`src/rtl/audio_sample_feeder.sv`:
```
// Stereo sample FIFO between demodulator and I2S driver; output words updated on FRAME_REQ.
// Latency: the popped word appears on DATA_L/DATA_R on the same edge that sees FRAME_REQ; the I2S driver consumes it one frame later.
// Backpressure: IN_READY low only when full; an empty FIFO in RUN flags sticky UNDERRUN and refills. Option: FEEDER_MUTE_ON_UNDERRUN_EN.
module audio_sample_feeder #(
    parameter int BUS_WIDTH  = 16,
    parameter int DEPTH_LOG2 = 4,
    parameter int PREFILL    = 8
) (
    input  logic                  CLK,
    input  logic                  RST,
    input  logic [0:BUS_WIDTH-1]  IN_L,
    input  logic [0:BUS_WIDTH-1]  IN_R,
    input  logic                  IN_VALID,
    output logic                  IN_READY,
    input  logic                  FRAME_REQ,
    output logic [0:BUS_WIDTH-1]  DATA_L,
    output logic [0:BUS_WIDTH-1]  DATA_R,
    output logic [DEPTH_LOG2:0]   LEVEL,
    output logic                  UNDERRUN
);

    localparam int DEPTH = 1 << DEPTH_LOG2;
    localparam logic [DEPTH_LOG2:0] FULL_LVL    = {1'b1, {DEPTH_LOG2{1'b0}}};
    localparam logic [DEPTH_LOG2:0] PREFILL_LVL = (DEPTH_LOG2 + 1)'(PREFILL);

    typedef enum logic {
        ST_FILL = 1'b0,
        ST_RUN  = 1'b1
    } state_t;

    state_t                 state;
    logic [DEPTH_LOG2-1:0]  wr_ptr;
    logic [DEPTH_LOG2-1:0]  rd_ptr;
    logic [0:BUS_WIDTH-1]   mem_l [DEPTH];
    logic [0:BUS_WIDTH-1]   mem_r [DEPTH];
    logic                   push_vld;
    logic                   pop_vld;
    logic                   level_zero;

    assign IN_READY   = (LEVEL != FULL_LVL);
    assign level_zero = (LEVEL == '0);
    assign push_vld   = IN_VALID & IN_READY;
    // Pop only reads registered LEVEL, so a same-cycle push into an empty FIFO is never bypassed.
    assign pop_vld    = (state == ST_RUN) & FRAME_REQ & ~level_zero;

    // Storage is left uninitialised on reset; pointers and LEVEL alone define validity.
    always_ff @(posedge CLK) begin
        if (push_vld) begin
            mem_l[wr_ptr] <= IN_L;
            mem_r[wr_ptr] <= IN_R;
        end
    end

    always_ff @(posedge CLK) begin
        if (RST) begin
            state    <= ST_FILL;
            wr_ptr   <= '0;
            rd_ptr   <= '0;
            LEVEL    <= '0;
            DATA_L   <= '0;
            DATA_R   <= '0;
            UNDERRUN <= 1'b0;
        end else begin
            if (push_vld) begin
                wr_ptr <= wr_ptr + 1'b1;
            end
            if (pop_vld) begin
                rd_ptr <= rd_ptr + 1'b1;
            end
            LEVEL <= LEVEL + (DEPTH_LOG2 + 1)'(push_vld) - (DEPTH_LOG2 + 1)'(pop_vld);

            case (state)
                ST_FILL: begin
                    if (FRAME_REQ) begin
                        DATA_L <= '0;
                        DATA_R <= '0;
                    end
                    if (LEVEL >= PREFILL_LVL) begin
                        state <= ST_RUN;
                    end
                end
                ST_RUN: begin
                    if (FRAME_REQ) begin
                        if (!level_zero) begin
                            DATA_L <= mem_l[rd_ptr];
                            DATA_R <= mem_r[rd_ptr];
                        end else begin
                            UNDERRUN <= 1'b1;
                            state    <= ST_FILL;
`ifdef FEEDER_MUTE_ON_UNDERRUN_EN
                            DATA_L   <= '0;
                            DATA_R   <= '0;
`endif
                        end
                    end
                end
                default: state <= ST_FILL;
            endcase
        end
    end

endmodule

```
`config.mk`:
```
export PLATFORM = ihp-sg13g2
export DESIGN_NAME = audio_sample_feeder
export DESIGN_NICKNAME = d
export VERILOG_FILES = /design/src/rtl/audio_sample_feeder.sv
export SDC_FILE = /design/constraint.sdc
export NUM_CORES = 1
export LEC_CHECK = 0
export BUFFER_PORTS_ARGS = -buffer_cell sg13g2_buf_1
export CAP_MARGIN = 20
export CORE_MARGIN = 18
export CORE_UTILIZATION = 30
export CTS_CLUSTER_SIZE = 8
export DETAILED_ROUTE_END_ITERATION = 8
export GPL_TIMING_DRIVEN = 1
export PLACE_DENSITY = 0.51
export SYNTH_ARGS = -nofsm -noshare
export SYNTH_HDL_FRONTEND = slang
export SYNTH_SLANG_ARGS = --single-unit
```
`constraint.sdc`:
```
create_clock -name CLK -period 1.77 [get_ports CLK]
set_input_delay 0.177 -clock CLK [delete_from_list [all_inputs] [get_ports CLK]]
set_output_delay 0.177 -clock CLK [all_outputs]
set_load 0.01 [all_outputs]
```
# Word level (Yosys, flattened, before mapping)

Memories as Yosys holds them, arrays and structs flattened. A register that Yosys moved wholly into a read port is not among the register bits.
Index checks and enable logic that the tools add are counted.

Add/subtract/negate cells: 4
Magnitude comparators: 1
Eq/ne operators: 4
Muxes and demuxes: 17
Bitwise gates (word level): 5
Reductions and logical operators: 3

Operator list:

| cell                                                                   | number |
|---|---|
| 16-bit 2-to-1 mux                                                      | 5 |
| 16-bit one-hot mux with 2 select lines                                 | 2 |
| 4-bit 2-to-1 mux                                                       | 4 |
| 4-bit by 1-bit adder with 4-bit output (second input constant)         | 2 |
| 2-bit != test (second input constant)                                  | 3 |
| 3-bit AND reduction                                                    | 2 |
| 5-bit by 1-bit adder with 5-bit output                                 | 1 |
| 5-bit by 4-bit >= comparator with 1-bit output (second input constant) | 1 |
| 5-bit logical NOT                                                      | 1 |
| 1-bit 2-to-1 mux                                                       | 5 |
| 5-bit != test (second input constant)                                  | 1 |
| 5-bit by 1-bit subtractor with 5-bit output                            | 1 |
| 1-bit AND                                                              | 3 |
| 1-bit NOT                                                              | 2 |
| 1-bit one-hot mux with 2 select lines                                  | 1 |

Flip-flop bits (word level): 47
RAM bits: 512
Input port bits: 36
Output and inout bits: 39
Logic and storage cells: 43
Memories: 2

Memories:

| memory | words | bits a word | rd ports | clocked after Yosys merged registers in | write ports | RTL line | RTL |
|---|---|---|---|---|---|---|---|
| mem_l  | 16    | 16          | 1        | 1                                       | 1           | 34       | `logic [0:BUS_WIDTH-1] mem_l [DEPTH];` |
| mem_r  | 16    | 16          | 1        | 1                                       | 1           | 35       | `logic [0:BUS_WIDTH-1] mem_r [DEPTH];` |

# Logic depth before layout (Yosys ltp)

Gate-level depths: netlist of run 1.

Depth after elaboration: 5
Gate-level depth with buffers: 11
Depth with buffers taken out: 5

# Worst setup path before layout of run 1

OpenSTA, ideal clock, no wires.

Path kind: reg-to-reg
From: reg LEVEL[1]
To: mem mem_r[1][0] (netlist bit)
Setup time: 122 ps
Arrival: 1,178 ps
Required time: 1,648 ps
Slack: 469 ps
Cell stages (with the launch flop): 12
Buffers on the path: 6
Clock period less this slack: 1,301 ps
Cell sequence: dfrbpq_1 -> buf_8 -> nor3_2 -> buf_8 -> a21oi_2 -> buf_8 -> nand3b_1 -> buf_4 -> nor3_2 -> buf_8 -> buf_16 -> mux2_1

Cells in the longest elaborated chain, start to end: 4

RTL lines:

| element                                | RTL line | RTL |
|---|---|---|
| start: declaration                     | 18       | `output logic [DEPTH_LOG2:0] LEVEL,` |
| start signal: assignment               | 70       | `LEVEL <= LEVEL + (DEPTH_LOG2 + 1)'(push_vld) - (DEPTH_LOG2 + 1)'(pop_vld);` |
| 5-bit != test                          | 40       | `assign IN_READY = (LEVEL != FULL_LVL);` |
| 1-bit AND                              | 42       | `assign push_vld = IN_VALID & IN_READY;` |
| 1-bit 2-to-1 mux                       | 48       | `if (push_vld) begin` |
| 1-bit 2-to-1 mux (not written as such) | 50       | `mem_r[wr_ptr] <= IN_R;` |
| end: declaration                       | 35       |  |

Every way passes these cells.

# Worst setup path in the final report of run 1

From: reg LEVEL[3]
To: mem mem_r[5][13] (netlist bit)

Same word-level chain as after synthesis.

==> impl_metrics.xml, run 1 <==
<?xml version="1.0" encoding="UTF-8"?>
<metrics>
  <group name="finish">
    <metric name="post_layout_cell_count" unit="">2455</metric>
    <metric name="n_antenna_cell" unit="">0</metric>
    <metric name="layout.cells.most_common" unit="">sg13g2_mux2_1</metric>
    <metric name="layout_common_cells" unit="">578 x sg13g2_mux2_1, 563 x sg13g2_dfrbpq_1, 563 x sg13g2_tiehi</metric>
    <metric name="nets" unit="">2482</metric>
    <metric name="area.growth.synth_to_final" unit="%">18.8</metric>
    <metric name="fraction_of_layout_cells_with_a_size_suffix_above_1" unit="">0.100</metric>
  </group>
  <group name="global_routing">
    <metric name="number_of_antenna_violations_at_the_first_check_in_global_routing" unit="">3</metric>
    <metric name="grt_util_all_layers" unit="">0.0616</metric>
    <metric name="grt_pass1_wl" unit="um">132000</metric>
    <metric name="grt_max_degree" unit="">17</metric>
    <metric name="grt_remaining_overflow" unit="">0</metric>
    <metric name="first_global_vias" unit="">16463</metric>
  </group>
  <group name="clocking">
    <metric name="cts_tree" unit="">done</metric>
    <metric name="cts_made_buffers" unit="">88</metric>
    <metric name="cts.clk_slew.worst_paths" unit="ns">0.03</metric>
    <metric name="cts_htree_levels" unit="">4</metric>
    <metric name="cts.root.buffer_cell" unit="">sg13g2_buf_16</metric>
    <metric name="numClockSinks" unit="">563</metric>
    <metric name="clk-insertion-delay-late" unit="ns">0.35</metric>
    <metric name="cts-root-to-sink-buffers" unit="">3</metric>
  </group>
  <group name="floorplan">
    <metric name="ioPinCount" unit="">75</metric>
    <metric name="tapcell.inserted" unit="">0</metric>
    <metric name="placeableCoreArea" unit="um2">158000</metric>
    <metric name="die_area" unit="um2">189000</metric>
    <metric name="die_extent_in_y" unit="um">435</metric>
    <metric name="dieWidth" unit="um">435</metric>
    <metric name="placement_rows" unit="">105</metric>
    <metric name="initial_util" unit="">0.302</metric>
  </group>
  <group name="power_and_ir_drop">
    <metric name="worst_ir_drop_vdd" unit="mV">7.90</metric>
    <metric name="power.static_leakage" unit="nW">6710</metric>
    <metric name="power_per_cell_area" unit="nW/um2">587</metric>
  </group>
  <group name="route">
    <metric name="route.detailed.vias_per_inst" unit="">5.83</metric>
    <metric name="metal3WireLength" unit="um">40900</metric>
    <metric name="drt-metal2-wl" unit="um">47300</metric>
    <metric name="metal4WireLength" unit="um">355</metric>
    <metric name="route.detailed.drc" unit="">0</metric>
    <metric name="dr_total_vias" unit="">14322</metric>
    <metric name="drt-total-wl" unit="um">88600</metric>
    <metric name="route.detailed.wl_per_inst" unit="um">36.1</metric>
    <metric name="drt_pass1_iterations" unit="">4</metric>
    <metric name="drt_iter0_markers" unit="">446</metric>
    <metric name="drtAntennaViolNets" unit="">0</metric>
  </group>
  <group name="timing">
    <metric name="max_slew_margin" unit="">0.843</metric>
    <metric name="timing.final.crit_share" unit="">0.906</metric>
    <metric name="timing.final.max_slew_violations" unit="">0</metric>
    <metric name="setup_total_neg_slack" unit="ns">0</metric>
    <metric name="tightestPinTransition" unit="ns">0.393</metric>
    <metric name="post-route-min-period" unit="ns">1.60</metric>
    <metric name="fmax" unit="MHz">624</metric>
    <metric name="fanout_violations" unit="">1</metric>
    <metric name="rsz0062_at_grt" unit="">false</metric>
    <metric name="finalHoldViolations" unit="">0</metric>
    <metric name="worst_clock_skew" unit="ns">0.0212</metric>
    <metric name="setup_violations" unit="">0</metric>
  </group>
  <group name="logic_synthesis">
    <metric name="syn_std_cell_area" unit="um2">47700</metric>
    <metric name="synth-warning-count" unit="">1</metric>
    <metric name="synth.yosys.seq_area_share" unit="">0.579</metric>
    <metric name="synth-seq-cells" unit="">563</metric>
    <metric name="synthesis.area_per_instance" unit="um2">28.8</metric>
    <metric name="netlist-cell-type-count" unit="">32</metric>
    <metric name="synth_cells" unit="">1653</metric>
    <metric name="synth-main-ff-cell" unit="">sg13g2_dfrbpq_1</metric>
  </group>
  <group name="setup_path">
    <metric name="end_kind" unit="">register</metric>
    <metric name="path_max_fanout" unit="">8</metric>
    <metric name="critical_path_class" unit="">reg2reg</metric>
    <metric name="required" unit="ns">1.98</metric>
    <metric name="worstSetupStartpointType" unit="">register</metric>
    <metric name="worstPathArrival" unit="ns">1.81</metric>
  </group>
  <group name="placed_design">
    <metric name="gp_congestion" unit="">0.455</metric>
    <metric name="numPortBuffers" unit="">74</metric>
    <metric name="dp_cells" unit="">2340</metric>
    <metric name="hpwl" unit="um">64100</metric>
  </group>
  <group name="status">
    <metric name="outcome" unit="">finished with violations</metric>
    <metric name="failing_checks" unit="">fanout limit</metric>
  </group>
  <group name="job">
    <metric name="timing.max_cap.violations" unit="">0</metric>
  </group>
  <group name="min_path">
    <metric name="min-delay-path-class" unit="">in2reg</metric>
  </group>
</metrics>
==> worst max-delay path: stages (launching register included) <==
cell	delay, ns
sg13g2_dfrbpq_1	0.26
sg13g2_nor2b_1	0.09
sg13g2_a21oi_2	0.18
sg13g2_nand3b_1	0.13
sg13g2_buf_1	0.15
sg13g2_nor2_2	0.29
sg13g2_buf_4	0.21
sg13g2_mux2_1	0.16
==> stage by stage <==
step           hold slack, ns  worst slack [ns]  utilization  power, mW  cell area, um2
5_1_grt              0.000136           0.00975        0.359       34.2           56600
6_report               0.0819             0.166        0.359       33.3           56600
3_3_place_gp            0.268            0.0203        0.329       21.3           51900
2_1_floorplan           0.286             0.469            -       20.9           51700
4_1_cts               0.00242             0.130        0.358       33.4           56600
3_5_place_dp            0.273           0.00160        0.329       21.3           51900
==> kinds of logic (layout without fill, tap and decap cells) <==
group           after synthesis  count (layout)  synth area share
flops                       563             563             0.579
compound gates               46              46            0.0103
xor+xnor                     10              10           0.00305
buf+inv                     200             440            0.0630
other cells                   1             563          0.000152
simple gates                127             127            0.0225
mux                         706             706             0.322
==> final timing paths <==
check | start | to | slack (ns) | cells past startpoint
worst min register to register | DATA_L[0] | DATA_L[0] | 0.28 | 2
worst max-delay path | LEVEL[3] | mem_r[5][13] | 0.17 | 7
worst min-delay path | IN_R[10] | mem_r[7][5] | 0.08 | 2
worst max register to register | LEVEL[3] | mem_r[5][13] | 0.17 | 7
==> state kept, by name (all words and copies together) (netlist names), named ones only <==
register	count
mem_l	256
mem_r	256
DATA_L	16
DATA_R	16
LEVEL	5
rd_ptr	4
wr_ptr	4
UNDERRUN	1
state	1
==> synthesized netlist by cell type (2+ instances only) <==
library cell / count / area, um2
sg13g2_a21oi_1: 6 / 54.4
sg13g2_buf_8: 48 / 1130
sg13g2_inv_1: 3 / 16.3
sg13g2_nor2_1: 17 / 123
sg13g2_buf_1: 82 / 595
sg13g2_nor3_2: 5 / 81.6
sg13g2_o21ai_1: 4 / 36.3
sg13g2_mux4_1: 128 / 4880
sg13g2_a22oi_1: 33 / 358
sg13g2_nand2_2: 2 / 21.8
sg13g2_buf_2: 32 / 290
sg13g2_nand2_1: 71 / 515
sg13g2_nand3b_1: 2 / 25.4
sg13g2_buf_4: 20 / 290
sg13g2_dfrbpq_1: 563 / 27600
sg13g2_mux2_1: 578 / 10500
sg13g2_nand2b_1: 2 / 18.1
sg13g2_nor2b_1: 2 / 18.1
sg13g2_xnor2_1: 3 / 43.5
sg13g2_nand3_1: 6 / 54.4
sg13g2_nor3_1: 3 / 27.2
sg13g2_nor2_2: 10 / 109
sg13g2_nand4_1: 4 / 43.5
sg13g2_buf_16: 15 / 680
sg13g2_xor2_1: 7 / 102
==> area by class of cell <==
type	instances	area, um2
fillers	9524	101000
flip-flops and latches	563	27600
multi-input cells	889	17100
clock buffers	98	4420
tie cells	563	4090
repair buffers	338	3460
inverters	3	16.3
clock inverters	1	7.26
==> per-layer routing <==
| metal | part of all wire | track usage |
|---|---|---|
| Metal2 | 0.53 | 0.147 |
| Metal3 | 0.46 | 0.104 |
| Metal4 | 0.0040 | 0 |
| Metal5 | 0.00025 | 0 |
==> where the power goes <==
group	internal, mW	total [mW]	switching, mW
sequential	18.8	19.2	0.393
clock	8.00	12.0	4.03
combinational	1.34	2.08	0.736
total	28.1	33.3	5.16
==> timing repair <==
item                       in CTS  in global routing
setup buffers                   2                  0
setup endpoints to repair       3                  2
hold buffers                    9                  5
resized for setup               0                  2
hold endpoints to repair       13                  6
pin swaps                       1                  0
Power figures use the tool's default switching activity.
==> inputs of run 2 (changes only) <==
--- a/config.mk
+++ b/config.mk
@@ -12,7 +12,6 @@
 export CTS_CLUSTER_SIZE = 8
 export DETAILED_ROUTE_END_ITERATION = 8
 export GPL_TIMING_DRIVEN = 1
-export PLACE_DENSITY = 0.51
 export SYNTH_ARGS = -nofsm -noshare
 export SYNTH_HDL_FRONTEND = slang
 export SYNTH_SLANG_ARGS = --single-unit
==> impl_metrics.xml, run 2 (synthesized netlist as in run 1, its figures left out) <==
<?xml version="1.0" encoding="UTF-8"?>
<metrics>
  <group name="timing">
    <metric name="tightestPinTransition" unit="ns">0.337</metric>
    <metric name="max_slew_margin" unit="">0.866</metric>
    <metric name="timing.final.max_slew_violations" unit="">0</metric>
    <metric name="finalHoldViolations" unit="">0</metric>
    <metric name="worst_clock_skew" unit="ns">0.00849</metric>
    <metric name="rsz0062_at_grt" unit="">false</metric>
    <metric name="timing.final.crit_share" unit="">0.928</metric>
    <metric name="fmax" unit="MHz">609</metric>
    <metric name="setup_violations" unit="">0</metric>
    <metric name="fanout_violations" unit="">1</metric>
    <metric name="post-route-min-period" unit="ns">1.64</metric>
    <metric name="setup_total_neg_slack" unit="ns">0</metric>
  </group>
  <group name="power_and_ir_drop">
    <metric name="pwr-share-seq" unit="">0.577</metric>
    <metric name="comb_power_share" unit="">0.063</metric>
    <metric name="pwr-share-clk" unit="">0.360</metric>
    <metric name="switching_share" unit="">0.154</metric>
    <metric name="p_sw" unit="mW">5.12</metric>
    <metric name="power_per_cell_area" unit="nW/um2">590</metric>
    <metric name="worst_ir_drop_vdd" unit="mV">11.6</metric>
    <metric name="power.static_leakage" unit="nW">6730</metric>
    <metric name="p_int" unit="mW">28.1</metric>
  </group>
  <group name="setup_path">
    <metric name="end_kind" unit="">register</metric>
    <metric name="critical-path-slowest-cell" unit="">sg13g2_dfrbpq_1</metric>
    <metric name="critical_path.top_delay_family" unit="">buffers and inverters</metric>
    <metric name="crit_buf_inv" unit="">3</metric>
    <metric name="critical_path.cell_chain" unit="">nor3_2, a21oi_2, nand3b_1, buf_1, nor2_2, buf_8, buf_4, mux2_1</metric>
    <metric name="critical_path_class" unit="">reg2reg</metric>
    <metric name="worstSetupStartpointType" unit="">register</metric>
    <metric name="worstPathArrival" unit="ns">1.86</metric>
    <metric name="path_max_fanout" unit="">8</metric>
    <metric name="required" unit="ns">1.99</metric>
    <metric name="critical_path.max_stage_delay" unit="ns">0.29</metric>
  </group>
  <group name="finish">
    <metric name="layout_top_registers" unit="">mem_l (256), mem_r (256)</metric>
    <metric name="layout_common_cells" unit="">578 x sg13g2_mux2_1, 563 x sg13g2_dfrbpq_1, 563 x sg13g2_tiehi</metric>
    <metric name="fraction_of_layout_cells_with_a_size_suffix_above_1" unit="">0.0949</metric>
    <metric name="final_instance_area" unit="um2">56400</metric>
    <metric name="area.growth.synth_to_final" unit="%">18.3</metric>
    <metric name="n_antenna_cell" unit="">0</metric>
    <metric name="finish.utilization" unit="">0.357</metric>
    <metric name="post_layout_cell_count" unit="">2445</metric>
    <metric name="layout.cells.most_common" unit="">sg13g2_mux2_1</metric>
    <metric name="nets" unit="">2473</metric>
    <metric name="fillCellCount" unit="">9481</metric>
  </group>
  <group name="route">
    <metric name="route.detailed.wl_per_inst" unit="um">35.5</metric>
    <metric name="route.detailed.vias_per_inst" unit="">5.97</metric>
    <metric name="dr_total_vias" unit="">14589</metric>
    <metric name="route.detailed.drc" unit="">0</metric>
    <metric name="drt_pass1_iterations" unit="">4</metric>
    <metric name="drt_iter0_markers" unit="">533</metric>
    <metric name="drtAntennaViolNets" unit="">0</metric>
    <metric name="drt-total-wl" unit="um">86800</metric>
  </group>
  <group name="placed_design">
    <metric name="dp_cells" unit="">2342</metric>
    <metric name="hpwl" unit="um">64900</metric>
    <metric name="gp_congestion" unit="">0.459</metric>
    <metric name="numPortBuffers" unit="">74</metric>
    <metric name="placed_cell_area" unit="um2">51900</metric>
  </group>
  <group name="floorplan">
    <metric name="ioPinCount" unit="">75</metric>
    <metric name="tapcell.inserted" unit="">0</metric>
    <metric name="initial_util" unit="">0.302</metric>
    <metric name="dieWidth" unit="um">435</metric>
    <metric name="die_extent_in_y" unit="um">435</metric>
    <metric name="placement_rows" unit="">105</metric>
    <metric name="placeableCoreArea" unit="um2">158000</metric>
    <metric name="die_area" unit="um2">189000</metric>
  </group>
  <group name="min_path">
    <metric name="min-delay-path-class" unit="">in2reg</metric>
  </group>
  <group name="clocking">
    <metric name="cts.root.buffer_cell" unit="">sg13g2_buf_16</metric>
    <metric name="cts_made_buffers" unit="">88</metric>
    <metric name="postCtsSetupBuffers" unit="">0</metric>
    <metric name="clk-insertion-delay-late" unit="ns">0.34</metric>
    <metric name="number_of_gates_resized_after_cts" unit="">0</metric>
    <metric name="cts-root-to-sink-buffers" unit="">3</metric>
    <metric name="cts_tree" unit="">done</metric>
    <metric name="cts.clk_slew.worst_paths" unit="ns">0.03</metric>
    <metric name="cts_htree_levels" unit="">4</metric>
    <metric name="numClockSinks" unit="">563</metric>
  </group>
  <group name="global_routing">
    <metric name="first_global_vias" unit="">16293</metric>
    <metric name="global_route.usage.metal2" unit="">0.146</metric>
    <metric name="global_route_metal3_utilization" unit="">0.0974</metric>
    <metric name="grt_remaining_overflow" unit="">0</metric>
    <metric name="number_of_antenna_violations_at_the_first_check_in_global_routing" unit="">0</metric>
    <metric name="grt_util_all_layers" unit="">0.0598</metric>
    <metric name="grtUsagemetal4" unit="">0.000354</metric>
    <metric name="grt_max_degree" unit="">17</metric>
    <metric name="grt_pass1_wl" unit="um">130000</metric>
    <metric name="gr-max-usage-layer" unit="">Metal2</metric>
  </group>
  <group name="status">
    <metric name="failing_checks" unit="">fanout limit</metric>
    <metric name="outcome" unit="">finished with violations</metric>
  </group>
  <group name="job">
    <metric name="timing.max_cap.violations" unit="">0</metric>
  </group>
</metrics>
## run 2: cell count changes in the layout (fill, tap and decap cells not counted), sizes merged
cell / previous run / this run
dlygate4sd3: 14 / 5
inv: 4 / 3
## run 2: what timing repair did
item / 4_1_cts / 5_1_grt
endpoints found under the setup margin: 0 / 0
hold buffers: 5 / 0
hold endpoints to repair: 7 / 0
## run 2: area by class of cell
class                      instances  area, um2  area share
sequential                       563      27600       0.489
clock buffer                      98       4450      0.0788
inverter                           3       16.3    0.000290
multi-input combinational        889      17100       0.303
tie                              563       4090      0.0724
timing repair buffer             329       3200      0.0567
## run 2: power by group through the flow
stage / registers, mW / logic, mW / clock network (mW)
finish: 19.2 / 2.09 / 12.0
global route: 19.3 / 2.27 / 12.6
CTS: 19.2 / 2.08 / 12.1
detailed placement: 19.3 / 2.05 / 0
global placement: 19.3 / 2.00 / 0
floorplan: 19.1 / 1.78 / 0
## run 2: metrics by stage
step | total power [mW] | hold slack (ns) | worst slack, ns
final | 33.3 | 0.0534 | 0.128
after global routing | 34.1 | 0.0203 | 0.00454
after CTS | 33.4 | 0.00625 | 0.116
after detailed placement | 21.4 | 0.274 | 0.136
after global placement | 21.3 | 0.273 | 0.144
after floorplan | 20.9 | 0.286 | 0.469
## run 2: path summary, 6_finish.rpt
path | to | from | slack [ns] | depth (start not counted)
hold / removal | mem_l[0][15] | IN_L[0] | 0.05 | 2
hold reg to reg | DATA_L[6] | DATA_L[6] | 0.28 | 2
setup reg to reg | mem_r[14][14] | LEVEL[1] | 0.13 | 8
setup / recovery | mem_r[14][14] | LEVEL[1] | 0.13 | 8
## run 2: metal layers
metal	wire, um	part of all wire
Metal5	11	0.00013
Metal4	638	0.0074
Metal3	38800	0.45
Metal2	47300	0.55
==> inputs of run 3 (changes only) <==
--- a/config.mk
+++ b/config.mk
@@ -5,12 +5,12 @@
 export SDC_FILE = /design/constraint.sdc
 export NUM_CORES = 1
 export LEC_CHECK = 0
-export BUFFER_PORTS_ARGS = -buffer_cell sg13g2_buf_1
 export CAP_MARGIN = 20
 export CORE_MARGIN = 18
 export CORE_UTILIZATION = 30
 export CTS_CLUSTER_SIZE = 8
 export DETAILED_ROUTE_END_ITERATION = 8
+export DONT_BUFFER_PORTS = 1
 export GPL_TIMING_DRIVEN = 1
 export SYNTH_ARGS = -nofsm -noshare
 export SYNTH_HDL_FRONTEND = slang
==> impl_metrics.xml, run 3 (synthesized netlist as in run 1, its figures left out) <==
<?xml version="1.0" encoding="UTF-8"?>
<metrics>
  <group name="timing">
    <metric name="timing.final.max_slew_violations" unit="">0</metric>
    <metric name="timing.final.ws_setup" unit="ns">0.179</metric>
    <metric name="rsz0062_at_grt" unit="">false</metric>
    <metric name="fmax" unit="MHz">628</metric>
    <metric name="hold-worst-slack" unit="ns">0.0690</metric>
    <metric name="worst_clock_skew" unit="ns">0.0407</metric>
    <metric name="setup_violations" unit="">0</metric>
    <metric name="tightestPinTransition" unit="ns">0.376</metric>
    <metric name="post-route-min-period" unit="ns">1.59</metric>
    <metric name="timing.final.crit_share" unit="">0.899</metric>
    <metric name="finalHoldViolations" unit="">0</metric>
    <metric name="setup_total_neg_slack" unit="ns">0</metric>
    <metric name="fanout_violations" unit="">1</metric>
    <metric name="max_slew_margin" unit="">0.850</metric>
  </group>
  <group name="route">
    <metric name="route.detailed.vias_per_inst" unit="">5.97</metric>
    <metric name="drt_pass1_iterations" unit="">4</metric>
    <metric name="drtAntennaViolNets" unit="">0</metric>
    <metric name="route.detailed.wl_per_inst" unit="um">37.0</metric>
    <metric name="route.detailed.drc" unit="">0</metric>
    <metric name="highest-signal-layer" unit="">Metal4</metric>
    <metric name="drt-total-wl" unit="um">89200</metric>
    <metric name="drt-metal2-wl" unit="um">48300</metric>
    <metric name="metal3WireLength" unit="um">40300</metric>
    <metric name="dr_total_vias" unit="">14400</metric>
    <metric name="drt_iter0_markers" unit="">507</metric>
    <metric name="metal4WireLength" unit="um">660</metric>
  </group>
  <group name="global_routing">
    <metric name="grt_util_all_layers" unit="">0.0597</metric>
    <metric name="grt_remaining_overflow" unit="">0</metric>
    <metric name="grt_pass1_wl" unit="um">129000</metric>
    <metric name="first_global_vias" unit="">15789</metric>
    <metric name="grt_max_degree" unit="">17</metric>
    <metric name="number_of_antenna_violations_at_the_first_check_in_global_routing" unit="">1</metric>
  </group>
  <group name="floorplan">
    <metric name="die_area" unit="um2">189000</metric>
    <metric name="tapcell.inserted" unit="">0</metric>
    <metric name="die_extent_in_y" unit="um">435</metric>
    <metric name="initial_util" unit="">0.302</metric>
    <metric name="ioPinCount" unit="">75</metric>
    <metric name="placement_rows" unit="">105</metric>
    <metric name="dieWidth" unit="um">435</metric>
    <metric name="placeableCoreArea" unit="um2">158000</metric>
  </group>
  <group name="finish">
    <metric name="layout.cells.most_common" unit="">sg13g2_mux2_1</metric>
    <metric name="fraction_of_layout_cells_with_a_size_suffix_above_1" unit="">0.0974</metric>
    <metric name="layout_common_cells" unit="">578 x sg13g2_mux2_1, 563 x sg13g2_dfrbpq_1, 563 x sg13g2_tiehi</metric>
    <metric name="n_antenna_cell" unit="">0</metric>
    <metric name="fillCellCount" unit="">9453</metric>
    <metric name="final_instance_area" unit="um2">56500</metric>
    <metric name="area.growth.synth_to_final" unit="%">18.5</metric>
    <metric name="nets" unit="">2440</metric>
    <metric name="post_layout_cell_count" unit="">2412</metric>
    <metric name="layout_top_registers" unit="">mem_l (256), mem_r (256)</metric>
  </group>
  <group name="power_and_ir_drop">
    <metric name="power.static_leakage" unit="nW">6740</metric>
    <metric name="worst_ir_drop_vdd" unit="mV">8.32</metric>
    <metric name="power_per_cell_area" unit="nW/um2">590</metric>
  </group>
  <group name="clocking">
    <metric name="post_cts_hold_fix_bufs" unit="">39</metric>
    <metric name="cts-root-to-sink-buffers" unit="">3</metric>
    <metric name="cts.root.buffer_cell" unit="">sg13g2_buf_16</metric>
    <metric name="postCtsSetupBuffers" unit="">0</metric>
    <metric name="cts_made_buffers" unit="">88</metric>
    <metric name="clk-insertion-delay-late" unit="ns">0.36</metric>
    <metric name="number_of_gates_resized_after_cts" unit="">0</metric>
    <metric name="cts_tree" unit="">done</metric>
    <metric name="cts_htree_levels" unit="">4</metric>
    <metric name="cts.clk_slew.worst_paths" unit="ns">0.03</metric>
    <metric name="numClockSinks" unit="">563</metric>
  </group>
  <group name="status">
    <metric name="failing_checks" unit="">fanout limit</metric>
    <metric name="outcome" unit="">finished with violations</metric>
  </group>
  <group name="setup_path">
    <metric name="reg2reg_depth" unit="">7</metric>
    <metric name="critical-path-slowest-cell" unit="">sg13g2_nor2_2</metric>
    <metric name="cp_num_cells" unit="">7</metric>
    <metric name="worstSetupStartpointType" unit="">register</metric>
    <metric name="required" unit="ns">1.97</metric>
    <metric name="end_kind" unit="">register</metric>
    <metric name="crit_buf_inv" unit="">2</metric>
    <metric name="critical_path.top_delay_family" unit="">simple AND/OR/NAND/NOR gates</metric>
    <metric name="path_max_fanout" unit="">7</metric>
    <metric name="critical_path_class" unit="">reg2reg</metric>
    <metric name="critical_path.max_stage_delay" unit="ns">0.31</metric>
    <metric name="critical_path.cell_chain" unit="">nor2b_1, a21oi_2, nand3b_1, buf_1, nor2_2, buf_2, mux2_1</metric>
    <metric name="worstPathArrival" unit="ns">1.79</metric>
  </group>
  <group name="placed_design">
    <metric name="placed_cell_area" unit="um2">50900</metric>
    <metric name="gp_congestion" unit="">0.453</metric>
    <metric name="numPortBuffers" unit="">0</metric>
    <metric name="dp_cells" unit="">2207</metric>
    <metric name="hpwl" unit="um">62100</metric>
    <metric name="dp_worst_setup_slack" unit="ns">0.163</metric>
  </group>
  <group name="min_path">
    <metric name="min-delay-path-class" unit="">in2reg</metric>
    <metric name="min_delay_path_depth" unit="">2</metric>
  </group>
  <group name="job">
    <metric name="timing.max_cap.violations" unit="">0</metric>
  </group>
</metrics>
==> run 3: where the power goes <==
group,switching (mW),internal [mW]
combinational,0.812,1.35
clock,3.94,8.03
sequential,0.405,18.8
total,5.15,28.2
==> run 3: layout make-up <==
cell class,instances,area [um2],share of cell area
Multi-Input combinational cell,889,17100,0.302
Sequential cell,563,27600,0.488
Inverter,3,16.3,0.000289
Clock buffer,98,4450,0.0787
Tie cell,563,4090,0.0723
Timing Repair Buffer,296,3280,0.0580
==> run 3: per-layer routing <==
layer | global-route usage | vias to the layer above
Metal2 | 0.144 | 6731
Metal1 | - | 7555
Metal5 | 0 | -
Metal3 | 0.0987 | 114
Metal4 | 0 | 0
==> run 3: worst paths after layout <==
kind,from,end,slack [ns]
worst max-delay path,LEVEL[4],mem_r[5][1],0.18
worst min-delay path,IN_VALID,LEVEL[3],0.07
worst max register to register,LEVEL[4],mem_r[5][1],0.18
worst min register to register,mem_l[1][6],mem_l[1][6],0.31
==> run 3: through the flow <==
step | utilization | total power [mW]
2_1_floorplan | - | 20.9
3_5_place_dp | 0.322 | 21.2
5_1_grt | 0.358 | 34.2
3_3_place_gp | 0.322 | 21.2
6_report | 0.358 | 33.3
4_1_cts | 0.354 | 33.4
